<file path="src/rtl/wb_led_fade.vh">
// wb_led_fade.vh: register word addresses, expects CHANS to be declared first
localparam int REG_TARGET0 = 0;
localparam int REG_DIV     = CHANS;
localparam int REG_BUSY    = CHANS + 1;

</file>
<file path="src/rtl/wb_led_fade_pkg.sv">
// wb_led_fade_pkg: shared types for the LED fade block
package wb_led_fade_pkg;
   typedef enum logic [1:0] {SEL_TARGET, SEL_DIV, SEL_BUSY, SEL_NONE} reg_sel_e;
endpackage

</file>
<file path="src/rtl/wb_led_fade_chan.sv">
// wb_led_fade_chan: one LED channel, ramps live duty toward target and drives PWM
module wb_led_fade_chan
   import wb_led_fade_pkg::*;
#(
   parameter int PWM_BITS = 8
) (
   input  logic                clk,
   input  logic                rst_n,
   input  logic                tick,
   input  logic [PWM_BITS-1:0] target,
   input  logic [PWM_BITS-1:0] cnt,
   output logic [PWM_BITS-1:0] live,
   output logic                pwm
);
   // Step one LSB toward target per tick; PWM output registered from compare
   always_ff @(posedge clk)
      if (!rst_n) begin
         live <= '0;
         pwm  <= 1'b0;
      end else begin
         if (tick && live != target) live <= live < target ? live + 1'b1 : live - 1'b1;
         pwm <= live > cnt;
      end
endmodule

</file>
<file path="src/rtl/wb_led_fade.sv">
// wb_led_fade: Wishbone-controlled multi-channel LED fader with PWM outputs
module wb_led_fade
   import wb_led_fade_pkg::*;
#(
   parameter int CHANS     = 3,
   parameter int PWM_BITS  = 8,
   parameter int DIV_BITS  = 16,
   parameter int DIV_RESET = 1000
) (
   input  logic             i_wb_clk,
   input  logic             i_wb_rst_n,
   input  logic             i_wb_stb,
   input  logic             i_wb_we,
   input  logic [31:0]      i_wb_addr,
   input  logic [31:0]      i_wb_data,
   output logic [31:0]      o_wb_data,
   output logic             o_wb_stall,
   output logic             o_wb_ack,
   output logic [CHANS-1:0] o_pwm_chan
);
   `include "wb_led_fade.vh"
   localparam int IW = CHANS > 1 ? $clog2(CHANS) : 1;
   logic [PWM_BITS-1:0] target [CHANS];
   logic [PWM_BITS-1:0] live [CHANS];
   logic [CHANS-1:0]    busy;
   logic [DIV_BITS-1:0] div, presc;
   logic [PWM_BITS-1:0] cnt;
   logic [31:0]         off, rd;
   logic [IW-1:0]       idx;
   reg_sel_e            sel;
   logic                acc, wr, tick, ack_q, unused_data;
   assign o_wb_stall  = !i_wb_rst_n;
   assign o_wb_ack    = ack_q && i_wb_rst_n;
   assign acc         = i_wb_stb && !o_wb_stall;
   assign wr          = acc && i_wb_we;
   assign tick        = presc == div;
   assign unused_data = ^i_wb_data;
   // Address decode and read-data mux; live values are read pre-tick
   always_comb begin
      off = i_wb_addr - 32'(REG_TARGET0);
      idx = off[IW-1:0];
      sel = off < 32'(CHANS) ? SEL_TARGET : i_wb_addr == 32'(REG_DIV) ? SEL_DIV :
            i_wb_addr == 32'(REG_BUSY) ? SEL_BUSY : SEL_NONE;
      rd  = sel == SEL_TARGET ? 32'(live[idx]) : sel == SEL_DIV ? 32'(div) :
            sel == SEL_BUSY ? 32'(busy) : '0;
   end
   // Bus response, divider, fade prescaler, shared PWM counter and targets
   always_ff @(posedge i_wb_clk)
      if (!i_wb_rst_n) begin
         ack_q     <= 1'b0;
         o_wb_data <= '0;
         div       <= DIV_BITS'(DIV_RESET);
         presc     <= '0;
         cnt       <= '0;
         for (int k = 0; k < CHANS; k++) target[k] <= '0;
      end else begin
         ack_q     <= acc;
         o_wb_data <= acc && !i_wb_we ? rd : '0;
         cnt       <= cnt + 1'b1;
         presc     <= tick || (wr && sel == SEL_DIV) ? '0 : presc + 1'b1;
         if (wr && sel == SEL_DIV) div <= i_wb_data[DIV_BITS-1:0];
         if (wr && sel == SEL_TARGET) target[idx] <= i_wb_data[PWM_BITS-1:0];
      end
   for (genvar c = 0; c < CHANS; c++) begin : g_chan
      wb_led_fade_chan #(.PWM_BITS(PWM_BITS)) u_chan (
         .clk    (i_wb_clk),
         .rst_n  (i_wb_rst_n),
         .tick   (tick),
         .target (target[c]),
         .cnt    (cnt),
         .live   (live[c]),
         .pwm    (o_pwm_chan[c])
      );
      assign busy[c] = live[c] != target[c];
   end
endmodule

</file>
<file path="config.mk">
export PLATFORM = ihp-sg13g2
export DESIGN_NAME = wb_led_fade
export DESIGN_NICKNAME = d
export VERILOG_FILES = /design/src/rtl/wb_led_fade_pkg.sv /design/src/rtl/wb_led_fade_chan.sv /design/src/rtl/wb_led_fade.sv
export VERILOG_INCLUDE_DIRS = /design/src /design/src/rtl
export SDC_FILE = /design/constraint.sdc
export NUM_CORES = 1
export LEC_CHECK = 0
export BUFFER_PORTS_ARGS = -buffer_cell sg13g2_buf_1
export CORE_ASPECT_RATIO = 0.6
export CORE_MARGIN = 24
export CORE_UTILIZATION = 55
export DETAILED_ROUTE_END_ITERATION = 10
export PLACE_DENSITY = 0.77
export SETUP_SLACK_MARGIN = 0.05
export SYNTH_ARGS = -nofsm -noshare
export SYNTH_HDL_FRONTEND = slang
export SYNTH_HIERARCHICAL = 1
export SYNTH_SLANG_ARGS = --single-unit
export TNS_END_PERCENT = 30
</file>
<file path="constraint.sdc">
create_clock -name i_wb_clk -period 2.7 [get_ports i_wb_clk]
set_clock_uncertainty 0.1 [all_clocks]
set_input_delay 0.27 -clock i_wb_clk [delete_from_list [all_inputs] [get_ports i_wb_clk]]
set_output_delay 0.27 -clock i_wb_clk [all_outputs]
set_load 0.1 [all_outputs]
</file>
==> Yosys cells after proc, flatten, opt, wreduce, memory -nomap -nowiden <==
Memories as Yosys holds them, arrays and structs flattened.
Index checks and enable logic that the tools add are counted.
{ "totals": {"elab_cells": 78, "memories": 1, "regBits": 100, "input_bits": 68, "mem_bits_rw": 24, "out_inout_bits": 37} }
{ "memory_table": {"columns": ["name", "depth", "word_bits", "rd", "rd_ports_with_merged_regs", "write_ports", "line_no", "source"], "rows": [
  ["target", 3, 8, 3, 0, 3, "wb_led_fade.sv:23", "logic [PWM_BITS-1:0] target [CHANS];"]
]} }
{ "classes": {"addsub": 8, "order_cmp": 8, "n_bitwise": 3, "n_eq_ne": 8, "n_reduce_logical": 18, "n_mux": 19} }
{ "ops": {"columns": ["op", "count"], "rows": [
  ["8-bit two-way mux", 7],
  ["8-bit by 1-bit adder with 8-bit output, second input constant", 4],
  ["32-bit by 2-bit == test with 1-bit output, second input constant", 1],
  ["32-bit by 3-bit == test with 1-bit output, second input constant", 1],
  ["32-bit by 2-bit < comparator with 1-bit output, second input constant", 1],
  ["8-bit > comparator", 3],
  ["8-bit < comparator", 3],
  ["8-bit != test", 3],
  ["8-bit by 1-bit subtractor with 8-bit output, second input constant", 3],
  ["16-bit by 1-bit adder with 16-bit output, second input constant", 1],
  ["8-bit binary-select mux with 2-bit select", 1],
  ["16-bit == test", 1],
  ["16-bit two-way mux", 1],
  ["1-bit logical AND", 9],
  ["8-bit OR reduction", 1],
  ["1-bit two-way mux", 6],
  ["2-bit two-way mux", 3],
  ["4-bit OR reduction", 1],
  ["3-bit greater-or-equal comparator, second input constant", 1],
  ["3-bit two-way mux", 1],
  ["2-bit inverter with 3-bit output", 1],
  ["3-bit OR reduction", 1],
  ["2-bit by 1-bit == test with 1-bit output, second input constant", 1],
  ["2-bit == test, second input constant", 1],
  ["other kinds (6)", 8]
]} }

==> Longest topological paths before layout <==
Gate-level depths: netlist of run 1.
{ "depth": {"word_depth": 11, "mapped_depth": 11, "mapped_depth_nobuf": 8} }

==> Cells and area by module <==
The synthesis of run 1 kept the hierarchy.
{ "modules_own_cells": {"columns": ["mod", "cells_each", "area_per_inst_um2", "seq_area_each_um2", "instances"], "rows": [
  ["wb_led_fade", 415, 8152.1, 3968.1, 1],
  ["wb_led_fade_chan", 131, 1749.1, 440.9, 3]
]} }

==> Worst setup path before layout of run 1 <==
No wires, ideal clock.
{ "synth_path": {"path_kind": "flip-flop to flip-flop", "start": "register presc[1]", "end": "register g_chan[0].u_chan.live[6]", "setup_ns": 0.118, "path_stages_with_launch": 12, "t_arrival_ns": 1.767, "slack_ns": 0.715, "n_path_buf": 3, "path_cell_list": "dfrbpq_1 -> buf_2 -> xnor2_1 -> nand4_1 -> nor4_2 -> buf_2 -> o21ai_1 -> buf_4 -> or4_1 -> or4_1 -> mux2_1 -> mux2_1"} }
{ "synth_between": {"elab_chain_cells": 2} }
{ "synth_rtl": {"columns": ["item", "line_no", "source"], "rows": [
  ["start: declaration", "wb_led_fade.sv:26", "logic [DIV_BITS-1:0] div, presc;"],
  ["start signal: assignment", "wb_led_fade.sv:60", "presc <= tick || (wr && sel == SEL_DIV) ? '0 : presc + 1'b1;"],
  ["16-bit == test", "wb_led_fade.sv:36", "assign tick = presc == div;"],
  ["net tick", "wb_led_fade.sv:31", "logic acc, wr, tick, ack_q, unused_data;"],
  ["1-bit logical AND", "wb_led_fade_chan.sv:21", "if (tick && live != target) live <= live < target ? live + 1'b1 : live - 1'b1;"],
  ["end signal: assignment", "wb_led_fade_chan.sv:21", null],
  ["end: declaration", "wb_led_fade_chan.sv:12", "output logic [PWM_BITS-1:0] live,"]
]} }
The timed path passes the listed nets, and every way through them passes these cells.
A chain may end at the register's enable or synchronous reset.

==> Worst setup path in the final report of run 1 <==
{ "layout_path": {"start": "register presc[11]", "end": "register g_chan[1].u_chan.live[6]"} }
{ "layout_between": {"elab_chain_cells": 2} }
{ "layout_rtl": {"columns": ["item", "line_no"], "rows": [
  ["16-bit == test", "wb_led_fade.sv:36"],
  ["1-bit logical AND", "wb_led_fade_chan.sv:21"],
  ["end signal: assignment", "wb_led_fade_chan.sv:21"],
  ["end: declaration", "wb_led_fade_chan.sv:12"]
]} }
No other way between the ends.

==> results of run 1 <==
==> flip-flops by register name, summed over array words and instances (netlist names) <==
| name | cells |
|---|---|
| presc | 16 |
| target | 24 |
| o_wb_data | 16 |
| div | 16 |
| cnt | 8 |
| ack_q | 1 |
| g_chan.u_chan/pwm | 3 |
| g_chan.u_chan/live | 24 |
==> layout make-up <==
class	count	area [sq um]	area share (%)
Clock buffer	17	749.3	4.917
Clock inverter	4	21.77	0.1429
Inverter	43	234.1	1.536
Multi-Input combinational cell	584	7073	46.40
Sequential cell	108	5291	34.71
Tie cell	124	899.9	5.905
Timing Repair Buffer	134	972.5	6.381
==> per-layer routing <==
layer,vias up,track usage (%),part of all wire (%)
Metal5,-,0,0.051
Metal4,2,0,2.6
Metal3,122,15.77,49
Metal2,2619,19.64,48
Metal1,3138,-,-
==> layout by cell type (no fill, tap or decap), types with 18 or more instances in the layout <==
cell type,n
a21oi_1,36
and2_1,62
buf_1,134
dfrbpq_1,108
inv_1,47
mux2_1,67
nand2_1,23
nand2b_1,33
nand3_1,22
nand4_1,29
nor2_1,59
nor2b_1,18
nor3_1,21
nor4_2,19
o21ai_1,30
tiehi,108
xnor2_1,77
==> worst reg2reg max path: cells and delay by family, from the launching register on <==
kind,cells,stage delay (ns)
AO/OA/AOI/OAI,1,0.15
AND/OR/NAND/NOR,4,0.90
buffers and inverters,1,0.19
multiplexers,2,0.26
XOR/XNOR,1,0.13
flip-flops,1,0.28
==> through the flow <==
stage	hold WS, ns	instances
finish	0.06822	1014
global route	0.07405	1014
CTS	0.05861	1014
detailed placement	0.1939	993
global placement	0.1926	993
floorplan	0.1729	927
==> path summary, 6_finish.rpt <==
check	cells past startpoint	slack, ns	endpoint	startpoint
setup / recovery	9	0.57	g_chan[1].u_chan/live[6]$_SDFFE_PN0P_	presc[11]$_SDFF_PP0_
hold / removal	3	0.07	ack_q$_SDFF_PN0_	i_wb_stb
setup reg to reg	9	0.57	g_chan[1].u_chan/live[6]$_SDFFE_PN0P_	presc[11]$_SDFF_PP0_
hold reg to reg	1	0.20	o_wb_data[14]$_SDFF_PP0_	div[14]$_SDFFE_PN0P_
==> logic make-up after synthesis <==
| family | after synthesis | share of synthesized area, % |
|---|---|---|
| buf+inv | 111 | 7.461 |
| flops | 108 | 39.49 |
| mux | 78 | 11.79 |
| compound gates | 78 | 5.687 |
| other cells | 5 | 0.2708 |
| xor+xnor | 89 | 9.641 |
| simple gates | 339 | 25.66 |
==> where the power goes <==
part | switching, mW | internal, mW | total [mW]
clock network | 0.475 | 0.891 | 1.37
registers | 0.00902 | 2.16 | 2.17
logic | 0.125 | 0.0445 | 0.170
==> impl_results.md, run 1 <==
* CTS Buf Count at 17
* TritonCTS clock tree: built
* # Taps at 0
* Clk sinks at 108
* Ports at 105
* Post-DR wirelength/cell at 27.18 um
* CP top delay family: simple AND/OR/NAND/NOR gates
* Largest net degree at the start of global routing at 17
* Vias in the first global route at 6092
* Final min period at 2.127 ns
* Initial antenna violation count at 0
* Finished Cell Area at 15240 sq um
* Layout Nets at 1080
* Mapped Cells at 808
* IO buf count at 72
* Post-layout util at 64.67%
* Hold buffers post-CTS at 0
* Synthesized cell area at 13400 sq um
* Largest area contributor in the netlist: dfrbpq_1
* DIE WIDTH at 249.5 um
* Headroom to the max-slew limit at 74.04%
* WL Metal4 at 711 um
* Synth Flop Type: dfrbpq_1
* CP arrival at 2.21 ns
* CTS H-tree lvls at 4
* Crit path buffers/inverters at 1
* Post-detail-place hpwl at 21.71 mm
* Overall power at 3.707 mW
* Final wirelength at 27.57 mm
* Fraction of layout cells with a size suffix above 1 at 4.734%
* Slew Viols, Final at 0
* Routed vias/inst at 5.800
* Worst hold-check path type: input port to flip-flop
* Post-synthesis sequential area ratio at 39.49%
* Crit Path Category: flip-flop to flip-flop
* Status: finished, violations left
* Total grt overflow at 0
* Worst-path clk slew at 0.03 ns
* Routed wl Metal3 at 13.58 mm
* Wl on Metal2 at 13.26 mm
* DR DRC count at 0
* Core ar. at 23570 sq um
* Dpl cell area at 14470 sq um
* Total GRT Usage at 8.764%
* Fin Setup TNS at 0 ns
* Final Setup Violations at 0
* RSZ-0062 raised after global routing: no
* Worst endpoint required time at 2.78 ns
* Top-count cell post-synth: dfrbpq_1
* #FFs+latches synth at 108
* Gpl congestion at 0.5497
* Crit-path max cell delay at 0.30 ns
* Pwr Density at 243.2 nW/um^2
* Crit-path slowest cell: nor4_2
* CP Max Fanout at 6
* Synth Area per Inst at 16.58 sq um
* Startpoint types: flip-flop
* Fmax at 470.1 MHz
* Die Span Y at 168.9 um
* Synth unique cells at 36
* Synth area leaders: dfrbpq_1, mux2_1, xnor2_1, and2_1, nor2_1
* N_diodes at 0
* First-pass GRT wire length at 42.47 mm
* CTS root buf: buf_8
* Post-Place Setup Slack at 0.6040 ns
* Fillers at 1155
* Failing checks: max-fanout violations
* Share of the synthesized area in the top cell type at 39.49%
* Max cap viols at 0
* Fin worst setup slack at 0.5729 ns
* Final Hold Vio Count at 0
* Max Root-Sink Buffers at 2
* Area Growth Syn to Fin at 13.74%
* Detailed Routing Iterations Pass 1 at 4
* Worst vdd ir at 4082 uV
* Leak at 600.0 nW
* Syn. warnings at 6
* Worst Setup End Kind: flip-flop
* Die area at 42140 sq um
* DR vias at 5881
* Post-cts resize count at 0
* Synth cell count leaders: dfrbpq_1, xnor2_1, mux2_1
* Period utilisation layout at 78.78%
* Worst Max-Slew Pin Slew at 0.6508 ns
* Worst skew pair latency at 0.30 ns
* Crit-path cells: xnor2_1, nand4_1, nor4_2, buf_1, o21ai_1, or4_1, or4_1, mux2_1, mux2_1
* Initial core utilization at 56.86%
* Detail Route Antenna Nets at 0
* Setup Buffers After CTS at 0
* Pins over their fanout limit at 1
* Std-Cell Rows at 31
* Iter 0 DRT Violations at 346
Note: power is estimated with default switching activity, not from simulation.
==> inputs of run 2 (changes only) <==
--- a/config.mk
+++ b/config.mk
@@ -6,12 +6,13 @@
 export SDC_FILE = /design/constraint.sdc
 export NUM_CORES = 1
 export LEC_CHECK = 0
+export ABC_AREA = 1
 export BUFFER_PORTS_ARGS = -buffer_cell sg13g2_buf_1
 export CORE_ASPECT_RATIO = 0.6
 export CORE_MARGIN = 24
 export CORE_UTILIZATION = 55
 export DETAILED_ROUTE_END_ITERATION = 10
-export PLACE_DENSITY = 0.77
+export PLACE_DENSITY = 0.78
 export SETUP_SLACK_MARGIN = 0.05
 export SYNTH_ARGS = -nofsm -noshare
 export SYNTH_HDL_FRONTEND = slang
==> constraint.sdc (replaced) <==
create_clock -name i_wb_clk -period 2.2 [get_ports i_wb_clk]
set_clock_uncertainty 0.1 [all_clocks]
set_input_delay 0.22 -clock i_wb_clk [delete_from_list [all_inputs] [get_ports i_wb_clk]]
set_output_delay 0.22 -clock i_wb_clk [all_outputs]
set_load 0.1 [all_outputs]
==> run 2 against run 1 <==
The flow still finishes with violations (max-fanout violations). Final area fell by 5.8%. Synthesized cell count rose by 7.2%. Area after synthesis fell by 9.1%. Clock power rose by 22%. Non-clock buffer count fell by 24. Sequential share of layout area rose by 2.1 points. Critical endpoint is now g_chan[2].u_chan/live[6]$_SDFFE_PN0P_. Largest cell class unchanged. Largest power group unchanged. Highest routed layer unchanged.
==> impl_results.md, run 2 <==
* Pwr Density at 312.9 nW/um^2 (was 243.2 nW/um^2)
* Largest area contributor in the netlist: dfrbpq_1 (unchanged)
* Sequential share of power at 59.2% (was 58.5%)
* Period utilisation layout at 83.80% (was 78.78%)
* R2R cell count at 10 (was 9)
* Total GRT Usage at 8.686% (was 8.764%)
* Crit-path slowest cell: nand4_1 (was nor4_2)
* Reg-to-reg slack, setup at 0.36 ns (was 0.57 ns)
* Startpoint types: flip-flop (unchanged)
* Post-Place Setup Slack at 0.2544 ns (was 0.6040 ns)
* Fillers at 1094 (was 1155)
* Sw Share at 15.98% (was 16.45%)
* RSZ-0062 raised after global routing: no (unchanged)
* Headroom to the max-slew limit at 82.49% (was 74.04%)
* Fin Setup TNS at 0 ns (unchanged)
* Leak at 479.9 nW (was 600.0 nW)
* Capturing point of the worst reg2reg path: g_chan[2].u_chan/live[6]$_SDFFE_PN0P_ (was g_chan[1].u_chan/live[6]$_SDFFE_PN0P_)
* Synth cell count leaders: dfrbpq_1, nand2_1, o21ai_1 (was dfrbpq_1, xnor2_1, mux2_1)
* Max cap viols at 0 (unchanged)
* # Taps at 0 (unchanged)
* CP Max Fanout at 8 (was 6)
* Detailed Routing Iterations Pass 1 at 5 (was 4)
* Worst vdd ir at 7495 uV (was 4082 uV)
* Hold path start: i_wb_data[15] (was i_wb_stb)
* Cell-internal power at 3.776 mW (was 3.097 mW)
* Synth area leaders: dfrbpq_1, o21ai_1, nand2_1, xnor2_1, nand2_2 (was dfrbpq_1, mux2_1, xnor2_1, and2_1, nor2_1)
* R2R Path Start: div[4]$_SDFFE_PN0P_ (was presc[11]$_SDFF_PP0_)
* Core ar. at 21050 sq um (was 23570 sq um)
* Hold Crit Depth at 3 (unchanged)
* Final Setup Violations at 0 (unchanged)
* DR DRC count at 0 (unchanged)
* Worst Max-Slew Pin Slew at 0.4391 ns (was 0.6508 ns)
* Failing checks: max-fanout violations (unchanged)
* TritonCTS clock tree: built (unchanged)
* Share of the synthesized area in the top cell type at 43.44% (was 39.49%)
* IO buf count at 72 (unchanged)
* Crit-path cells: xnor2_1, nand4_1, nor4_1, buf_1, nand2_1, inv_2, buf_1, nand2_1, nor2_1, nor2_1 (was xnor2_1, nand4_1, nor4_2, buf_1, o21ai_1, or4_1, or4_1, mux2_1, mux2_1)
* Synth Flop Type: dfrbpq_1 (unchanged)
* Ports at 105 (unchanged)
* Most frequent cells in the layout: dfrbpq_1, tiehi, buf_1 (was buf_1, dfrbpq_1, tiehi)
* CTS root buf: buf_8 (unchanged)
* Routed vias/inst at 5.656 (was 5.800)
* Post-detail-place hpwl at 20.70 mm (was 21.71 mm)
* Detail Route Antenna Nets at 0 (unchanged)
* Post-synthesis sequential area ratio at 43.44% (was 39.49%)
* First-pass GRT wire length at 39.54 mm (was 42.47 mm)
* Syn. warnings at 6 (unchanged)
* Iter 0 DRT Violations at 377 (was 346)
* Worst hold-check path type: input port to flip-flop (unchanged)
* N_diodes at 0 (unchanged)
* Crit Path Category: flip-flop to flip-flop (unchanged)
* Pins over their fanout limit at 1 (unchanged)
* Fmax at 542.4 MHz (was 470.1 MHz)
* Vias in the first global route at 5993 (was 6092)
* Mapped Cells at 866 (was 808)
* Largest net degree at the start of global routing at 17 (unchanged)
* Fraction of layout cells with a size suffix above 1 at 12.11% (was 4.734%)
* DIE WIDTH at 240.1 um (was 249.5 um)
* Fin worst setup slack at 0.3563 ns (was 0.5729 ns)
* Clk sinks at 108 (unchanged)
* Synthesized cell area at 12180 sq um (was 13400 sq um)
* Layout Nets at 1148 (was 1080)
* Final Hold Vio Count at 0 (unchanged)
* CTS Buf Count at 17 (unchanged)
* CTS H-tree lvls at 4 (unchanged)
* Clock Power Share at 37.1% (was 36.9%)
* Synth unique cells at 33 (was 36)
* DR vias at 6120 (was 5881)
* CP arrival at 1.92 ns (was 2.21 ns)
* Final wirelength at 25.86 mm (was 27.57 mm)
* Synth Area per Inst at 14.07 sq um (was 16.58 sq um)
* Total grt overflow at 0 (unchanged)
* Logic pwr share at 3.8% (was 4.6%)
* Die Span Y at 163.3 um (was 168.9 um)
* Std-Cell Rows at 29 (was 31)
* Top-count cell post-synth: dfrbpq_1 (unchanged)
* Post-cts resize count at 0 (unchanged)
* Slew Viols, Final at 0 (unchanged)
* Top flop regs: g_chan.u_chan/live (24), target (24) (unchanged)
* Worst Setup End Kind: flip-flop (unchanged)
* Crit-path max cell delay at 0.25 ns (was 0.30 ns)
* Worst-path clk slew at 0.03 ns (about the same)
* Status: finished, violations left (unchanged)
* Die area at 39210 sq um (was 42140 sq um)
* Worst endpoint required time at 2.28 ns (was 2.78 ns)
* Worst skew pair latency at 0.30 ns (about the same)
* Sw power at 0.7184 mW (was 0.6099 mW)
* Initial antenna violation count at 0 (unchanged)
* Final min period at 1.844 ns (was 2.127 ns)
* #FFs+latches synth at 108 (unchanged)
* Gpl congestion at 0.5935 (was 0.5497)
* Max Root-Sink Buffers at 2 (unchanged)
* Area Growth Syn to Fin at 17.92% (was 13.74%)
* Post-DR wirelength/cell at 23.90 um (was 27.18 um)
* Hold EP: div[15]$_SDFFE_PN0P_ (was ack_q$_SDFF_PN0_)
* Initial core utilization at 57.88% (was 56.86%)
run 2: cell types whose count changed in the layout (fill, tap and decap cells not counted), moves of 28 or more:
cell / previous run / this run
nand2_2: 0 / 51
and2_1: 62 / 1
xnor2_1: 77 / 43
inv_1: 47 / 91
nand3_1: 22 / 50
nand2_1: 23 / 94
o21ai_1: 30 / 94
a22oi_1: 0 / 30
mux2_1: 67 / 0
run 2: worst max-delay path by stage:
stage | start | depth (start not counted) | slack, ns | to
floorplan | g_chan[1].u_chan/live[5]$_SDFFE_PN0P_ | 16 | 0.67 | g_chan[1].u_chan/live[7]$_SDFFE_PN0P_
global placement | i_wb_addr[26] | 12 | 0.32 | div[5]$_SDFFE_PN1P_
detailed placement | i_wb_addr[8] | 12 | 0.25 | div[8]$_SDFFE_PN1P_
CTS | g_chan[1].u_chan/live[2]$_SDFFE_PN0P_ | 15 | 0.37 | g_chan[1].u_chan/live[7]$_SDFFE_PN0P_
global route | g_chan[1].u_chan/live[2]$_SDFFE_PN0P_ | 14 | 0.18 | g_chan[1].u_chan/live[6]$_SDFFE_PN0P_
finish | div[4]$_SDFFE_PN0P_ | 10 | 0.36 | g_chan[2].u_chan/live[6]$_SDFFE_PN0P_
run 2: what timing repair did:
action,in CTS,in global routing
setup endpoints to repair,0,0
hold buffers,1,0
hold endpoints to repair,1,0
setup buffers,0,0
run 2: through the flow:
| stage | area, sq um | power (mW) | hold slack [ns] | utilization [%] | cells |
|---|---|---|---|---|---|
| after floorplan | 13050 | 2.804 | 0.1740 | - | 985 |
| after detailed placement | 13580 | 2.845 | 0.1964 | 64.51 | 1060 |
| after global routing | 14360 | 4.604 | 0.002937 | 68.25 | 1082 |
| final | 14360 | 4.495 | 0.03228 | 68.25 | 1082 |
| after CTS | 14360 | 4.508 | 0.002657 | 68.25 | 1082 |
| after global placement | 13580 | 2.842 | 0.1934 | 64.51 | 1060 |
run 2: logic make-up (layout without fill, tap and decap cells):
logic type	Yosys count	after routing	synth area share [%]
other	5	124	0.2979
AO/OA/AOI/OAI	191	191	15.27
buffers and inverters	152	249	8.371
XOR/XNOR	59	59	7.031
flip-flops	108	108	43.44
AND/OR/NAND/NOR	351	351	25.59
run 2: layer usage:
metal | vias up | global-route usage (%) | wire length, um
Metal4 | 6 | 0.02258 | 875
Metal3 | 170 | 15.98 | 13010
Metal5 | - | 0.05261 | 120
Metal2 | 2709 | 18.96 | 11850
Metal1 | 3235 | - | -
run 2: power by group through the flow:
stage | Sequential [mW] | Clock [mW] | Combinational (mW)
after floorplan | 2.68 | 0 | 0.123
after global placement | 2.68 | 0 | 0.158
after detailed placement | 2.69 | 0 | 0.159
after CTS | 2.66 | 1.69 | 0.162
after global routing | 2.66 | 1.76 | 0.182
final | 2.66 | 1.67 | 0.169
run 2: area by class of cell:
class / instances / area [sq um] / area share, %
Tie cell: 124 / 899.9 / 6.265
Clock buffer: 17 / 749.3 / 5.217
Clock inverter: 4 / 21.77 / 0.1516
Inverter: 118 / 756.6 / 5.267
Multi-Input combinational cell: 601 / 5835 / 40.62
Timing Repair Buffer: 110 / 811.0 / 5.646
Sequential cell: 108 / 5291 / 36.83
run 2: critical path, delay by kind of cell, from the launching register on:
family                 cells  cell delay [ns]
AND/OR/NAND/NOR            6             0.79
buffers and inverters      3             0.49
flip-flops                 1             0.24
XOR/XNOR                   1             0.12
==> inputs of run 3 (changes only) <==
==> constraint.sdc (replaced) <==
create_clock -name i_wb_clk -period 1.9 [get_ports i_wb_clk]
set_clock_uncertainty 0.1 [all_clocks]
set_input_delay 0.19 -clock i_wb_clk [delete_from_list [all_inputs] [get_ports i_wb_clk]]
set_output_delay 0.19 -clock i_wb_clk [all_outputs]
set_load 0.1 [all_outputs]
==> run 3 against run 2 <==
The flow still finishes with violations (max-fanout violations). Sequential power up 16%. Critical path type unchanged. Critical path depth decreased by 1. Wire length grew 1.4%. Clock power is 15% higher. Combinational power grew 24%.
==> impl_results.md, run 3 (same netlist as run 2, synthesis figures left out) <==
* Status: finished, violations left (unchanged)
* Failing checks: max-fanout violations (unchanged)
* Gpl congestion at 0.5949 (was 0.5935)
* Fin Setup TNS at 0 ns (unchanged)
* Worst endpoint required time at 1.98 ns (was 2.28 ns)
* Routed vias/inst at 5.532 (was 5.656)
* Clock Power Share at 36.9% (was 37.1%)
* Ports at 105 (unchanged)
* Sw power at 0.8261 mW (was 0.7184 mW)
* DIE WIDTH at 240.1 um (unchanged)
* Reg-to-reg slack, setup at 0.1 ns (was 0.36 ns)
* Sequential share of power at 59.1% (was 59.2%)
* R2R cell count at 9 (was 10)
* Fillers at 1078 (was 1094)
* Crit path buffers/inverters at 0 (was 3)
* CP top delay family: simple AND/OR/NAND/NOR gates (unchanged)
* Core ar. at 21050 sq um (unchanged)
* Final Setup Violations at 0 (unchanged)
* R2R Path Start: presc[1]$_SDFF_PP0_ (was div[4]$_SDFFE_PN0P_)
* Die area at 39210 sq um (unchanged)
* Final wirelength at 26.21 mm (was 25.86 mm)
* Cell-internal power at 4.384 mW (was 3.776 mW)
* Fin worst setup slack at 0.09930 ns (was 0.3563 ns)
* Hold path start: i_wb_data[5] (was i_wb_data[15])
* Headroom to the max-slew limit at 82.29% (was 82.49%)
* DR DRC count at 0 (unchanged)
* Final Hold Vio Count at 0 (unchanged)
* Worst Max-Slew Pin Slew at 0.4441 ns (was 0.4391 ns)
* CP Max Fanout at 4 (was 8)
* Dpl cells at 1075 (was 1060)
* Crit-path slowest cell: dfrbpq_1 (was nand4_1)
* # Taps at 0 (unchanged)
* Crit Path Category: flip-flop to flip-flop (unchanged)
* Logic pwr share at 4.0% (was 3.8%)
* Crit-path most repeated cell: nor3_2
* Total GRT Usage at 8.942% (was 8.686%)
* First-pass GRT wire length at 40.62 mm (was 39.54 mm)
* IO buf count at 72 (unchanged)
* Max Root-Sink Buffers at 2 (unchanged)
* CTS H-tree lvls at 4 (unchanged)
* Worst Setup End Kind: flip-flop (unchanged)
* N_diodes at 0 (unchanged)
* Clk sinks at 108 (unchanged)
* Layout Nets at 1172 (was 1148)
* Post-detail-place hpwl at 21.21 mm (was 20.70 mm)
* Seq. cell area at 5302 sq um (was 5291 sq um)
* Capturing point of the worst reg2reg path: presc[15]$_SDFF_PP0_ (was g_chan[2].u_chan/live[6]$_SDFFE_PN0P_)
* CTS root buf: buf_8 (unchanged)
* Detail Route Antenna Nets at 0 (unchanged)
* Period utilisation layout at 94.77% (was 83.80%)
* Post-Layout Cell Count at 1106 (was 1082)
* Dpl cell area at 13730 sq um (was 13580 sq um)
* Hold EP: div[5]$_SDFFE_PN1P_ (was div[15]$_SDFFE_PN0P_)
* Total grt overflow at 0 (unchanged)
* Largest net degree at the start of global routing at 17 (unchanged)
* CP arrival at 1.88 ns (was 1.92 ns)
* TritonCTS clock tree: built (unchanged)
* Iter 0 DRT Violations at 390 (was 377)
* Post-Place Setup Slack at 0.1317 ns (was 0.2544 ns)
* Top flop regs: g_chan.u_chan/live (24), target (24) (unchanged)
* Worst skew pair latency at 0.30 ns (about the same)
* Initial antenna violation count at 0 (unchanged)
* Detailed Routing Iterations Pass 1 at 4 (was 5)
* Std-Cell Rows at 29 (unchanged)
* Area of the multi-input gates at 5835 sq um (unchanged)
* Worst-path clk slew at 0.03 ns (about the same)
* CTS Buf Count at 17 (unchanged)
* Worst vdd ir at 8871 uV (was 7495 uV)
* Slew Viols, Final at 0 (unchanged)
* Sw Share at 15.85% (was 15.98%)
* Worst hold-check path type: input port to flip-flop (unchanged)
* Pwr Density at 355.2 nW/um^2 (was 312.9 nW/um^2)
* Crit-path max cell delay at 0.24 ns (was 0.25 ns)
* Fraction of layout cells with a size suffix above 1 at 13.02% (was 12.11%)
* Vias in the first global route at 6239 (was 5993)
* Commonest non-fill, non-tap cell in the layout: buf_1
* Post-DR wirelength/cell at 23.70 um (was 23.90 um)
* Overall power at 5.211 mW (was 4.495 mW)
* Pins over their fanout limit at 1 (unchanged)
* Startpoint types: flip-flop (unchanged)
* Leak at 467.8 nW (was 479.9 nW)
* DR vias at 6118 (was 6120)
* Hold Crit Depth at 3 (unchanged)
* Crit-path cells: nand2_2, nor3_2, nand4_1, nor3_2, nand4_1, nor3_2, nand2_2, nand2b_2, nor2b_2 (was xnor2_1, nand4_1, nor4_1, buf_1, nand2_1, inv_2, buf_1, nand2_1, nor2_1, nor2_1)
* Max cap viols at 0 (unchanged)
* Most frequent cells in the layout: buf_1, tiehi, dfrbpq_1 (was dfrbpq_1, tiehi, buf_1)
* Area Growth Syn to Fin at 20.42% (was 17.92%)
* Finished Cell Area at 14670 sq um (was 14360 sq um)
* Final min period at 1.801 ns (was 1.844 ns)
* RSZ-0062 raised after global routing: yes (was no)
* Initial core utilization at 57.88% (unchanged)
* Fmax at 555.3 MHz (was 542.4 MHz)
* Die Span Y at 163.3 um (unchanged)
==> run 3: worst register-to-register path: stages, from the launching register on <==
cell	delay, ns
dfrbpq_1	0.24
nand2_2	0.11
nor3_2	0.18
nand4_1	0.22
nor3_2	0.18
nand4_1	0.24
nor3_2	0.20
nand2_2	0.09
nand2b_2	0.04
nor2b_2	0.09
==> run 3: timing repair <==
action                                 4_1_cts  5_1_grt
gates resized for setup                      0        7
endpoints found under the hold margin        9        0
setup endpoints to repair                    0       11
hold buffers                                 9        0
setup buffers                                0        1
==> run 3: per-layer routing <==
| metal | vias to the layer above | global-route usage (%) | share of wire (%) | routed length (um) |
|---|---|---|---|---|
| Metal2 | 2705 | 19.73 | 47 | 12390 |
| Metal1 | 3280 | - | - | - |
| Metal5 | - | 0 | 0.031 | 8 |
| Metal3 | 129 | 16.34 | 50 | 13220 |
| Metal4 | 4 | 0.03388 | 2.2 | 589 |
==> run 3: worst max path at each step <==
stage / from / end / slack (ns) / depth (start not counted)
3_3_place_gp: i_wb_addr[26] / div[6]$_SDFFE_PN1P_ / 0.16 / 11
6_report: presc[1]$_SDFF_PP0_ / presc[15]$_SDFF_PP0_ / 0.1 / 9
5_1_grt: presc[0]$_SDFF_PP0_ / presc[13]$_SDFF_PP0_ / 0.03 / 9
4_1_cts: div[4]$_SDFFE_PN0P_ / g_chan[1].u_chan/live[6]$_SDFFE_PN0P_ / 0.13 / 10
3_5_place_dp: div[4]$_SDFFE_PN0P_ / g_chan[1].u_chan/live[6]$_SDFFE_PN0P_ / 0.13 / 10
2_1_floorplan: g_chan[1].u_chan/live[5]$_SDFFE_PN0P_ / g_chan[1].u_chan/live[7]$_SDFFE_PN0P_ / 0.37 / 16
==> run 3: power by group through the flow <==
stage | Combinational [mW] | Clock [mW] | Sequential [mW]
floorplan | 0.143 | 0 | 3.10
global placement | 0.185 | 0 | 3.11
detailed placement | 0.188 | 0 | 3.11
CTS | 0.200 | 1.94 | 3.08
global route | 0.228 | 2.03 | 3.08
finish | 0.209 | 1.92 | 3.08
==> run 3: area by class of cell <==
| class | count | share of cell area, % |
|---|---|---|
| Clock buffer | 17 | 5.108 |
| Sequential cell | 108 | 36.14 |
| Multi-Input combinational cell | 601 | 39.78 |
| Timing Repair Buffer | 134 | 7.532 |
| Tie cell | 124 | 6.135 |
| Clock inverter | 4 | 0.1484 |
| Inverter | 118 | 5.158 |
==> run 3: stage by stage <==
step                      util (%)  hold slack, ns
final                        69.70         0.01564
after global routing         69.70         0.01230
after CTS                    69.60        0.005573
after detailed placement     65.24          0.2008
after global placement       65.24          0.1956
after floorplan                  -          0.1740
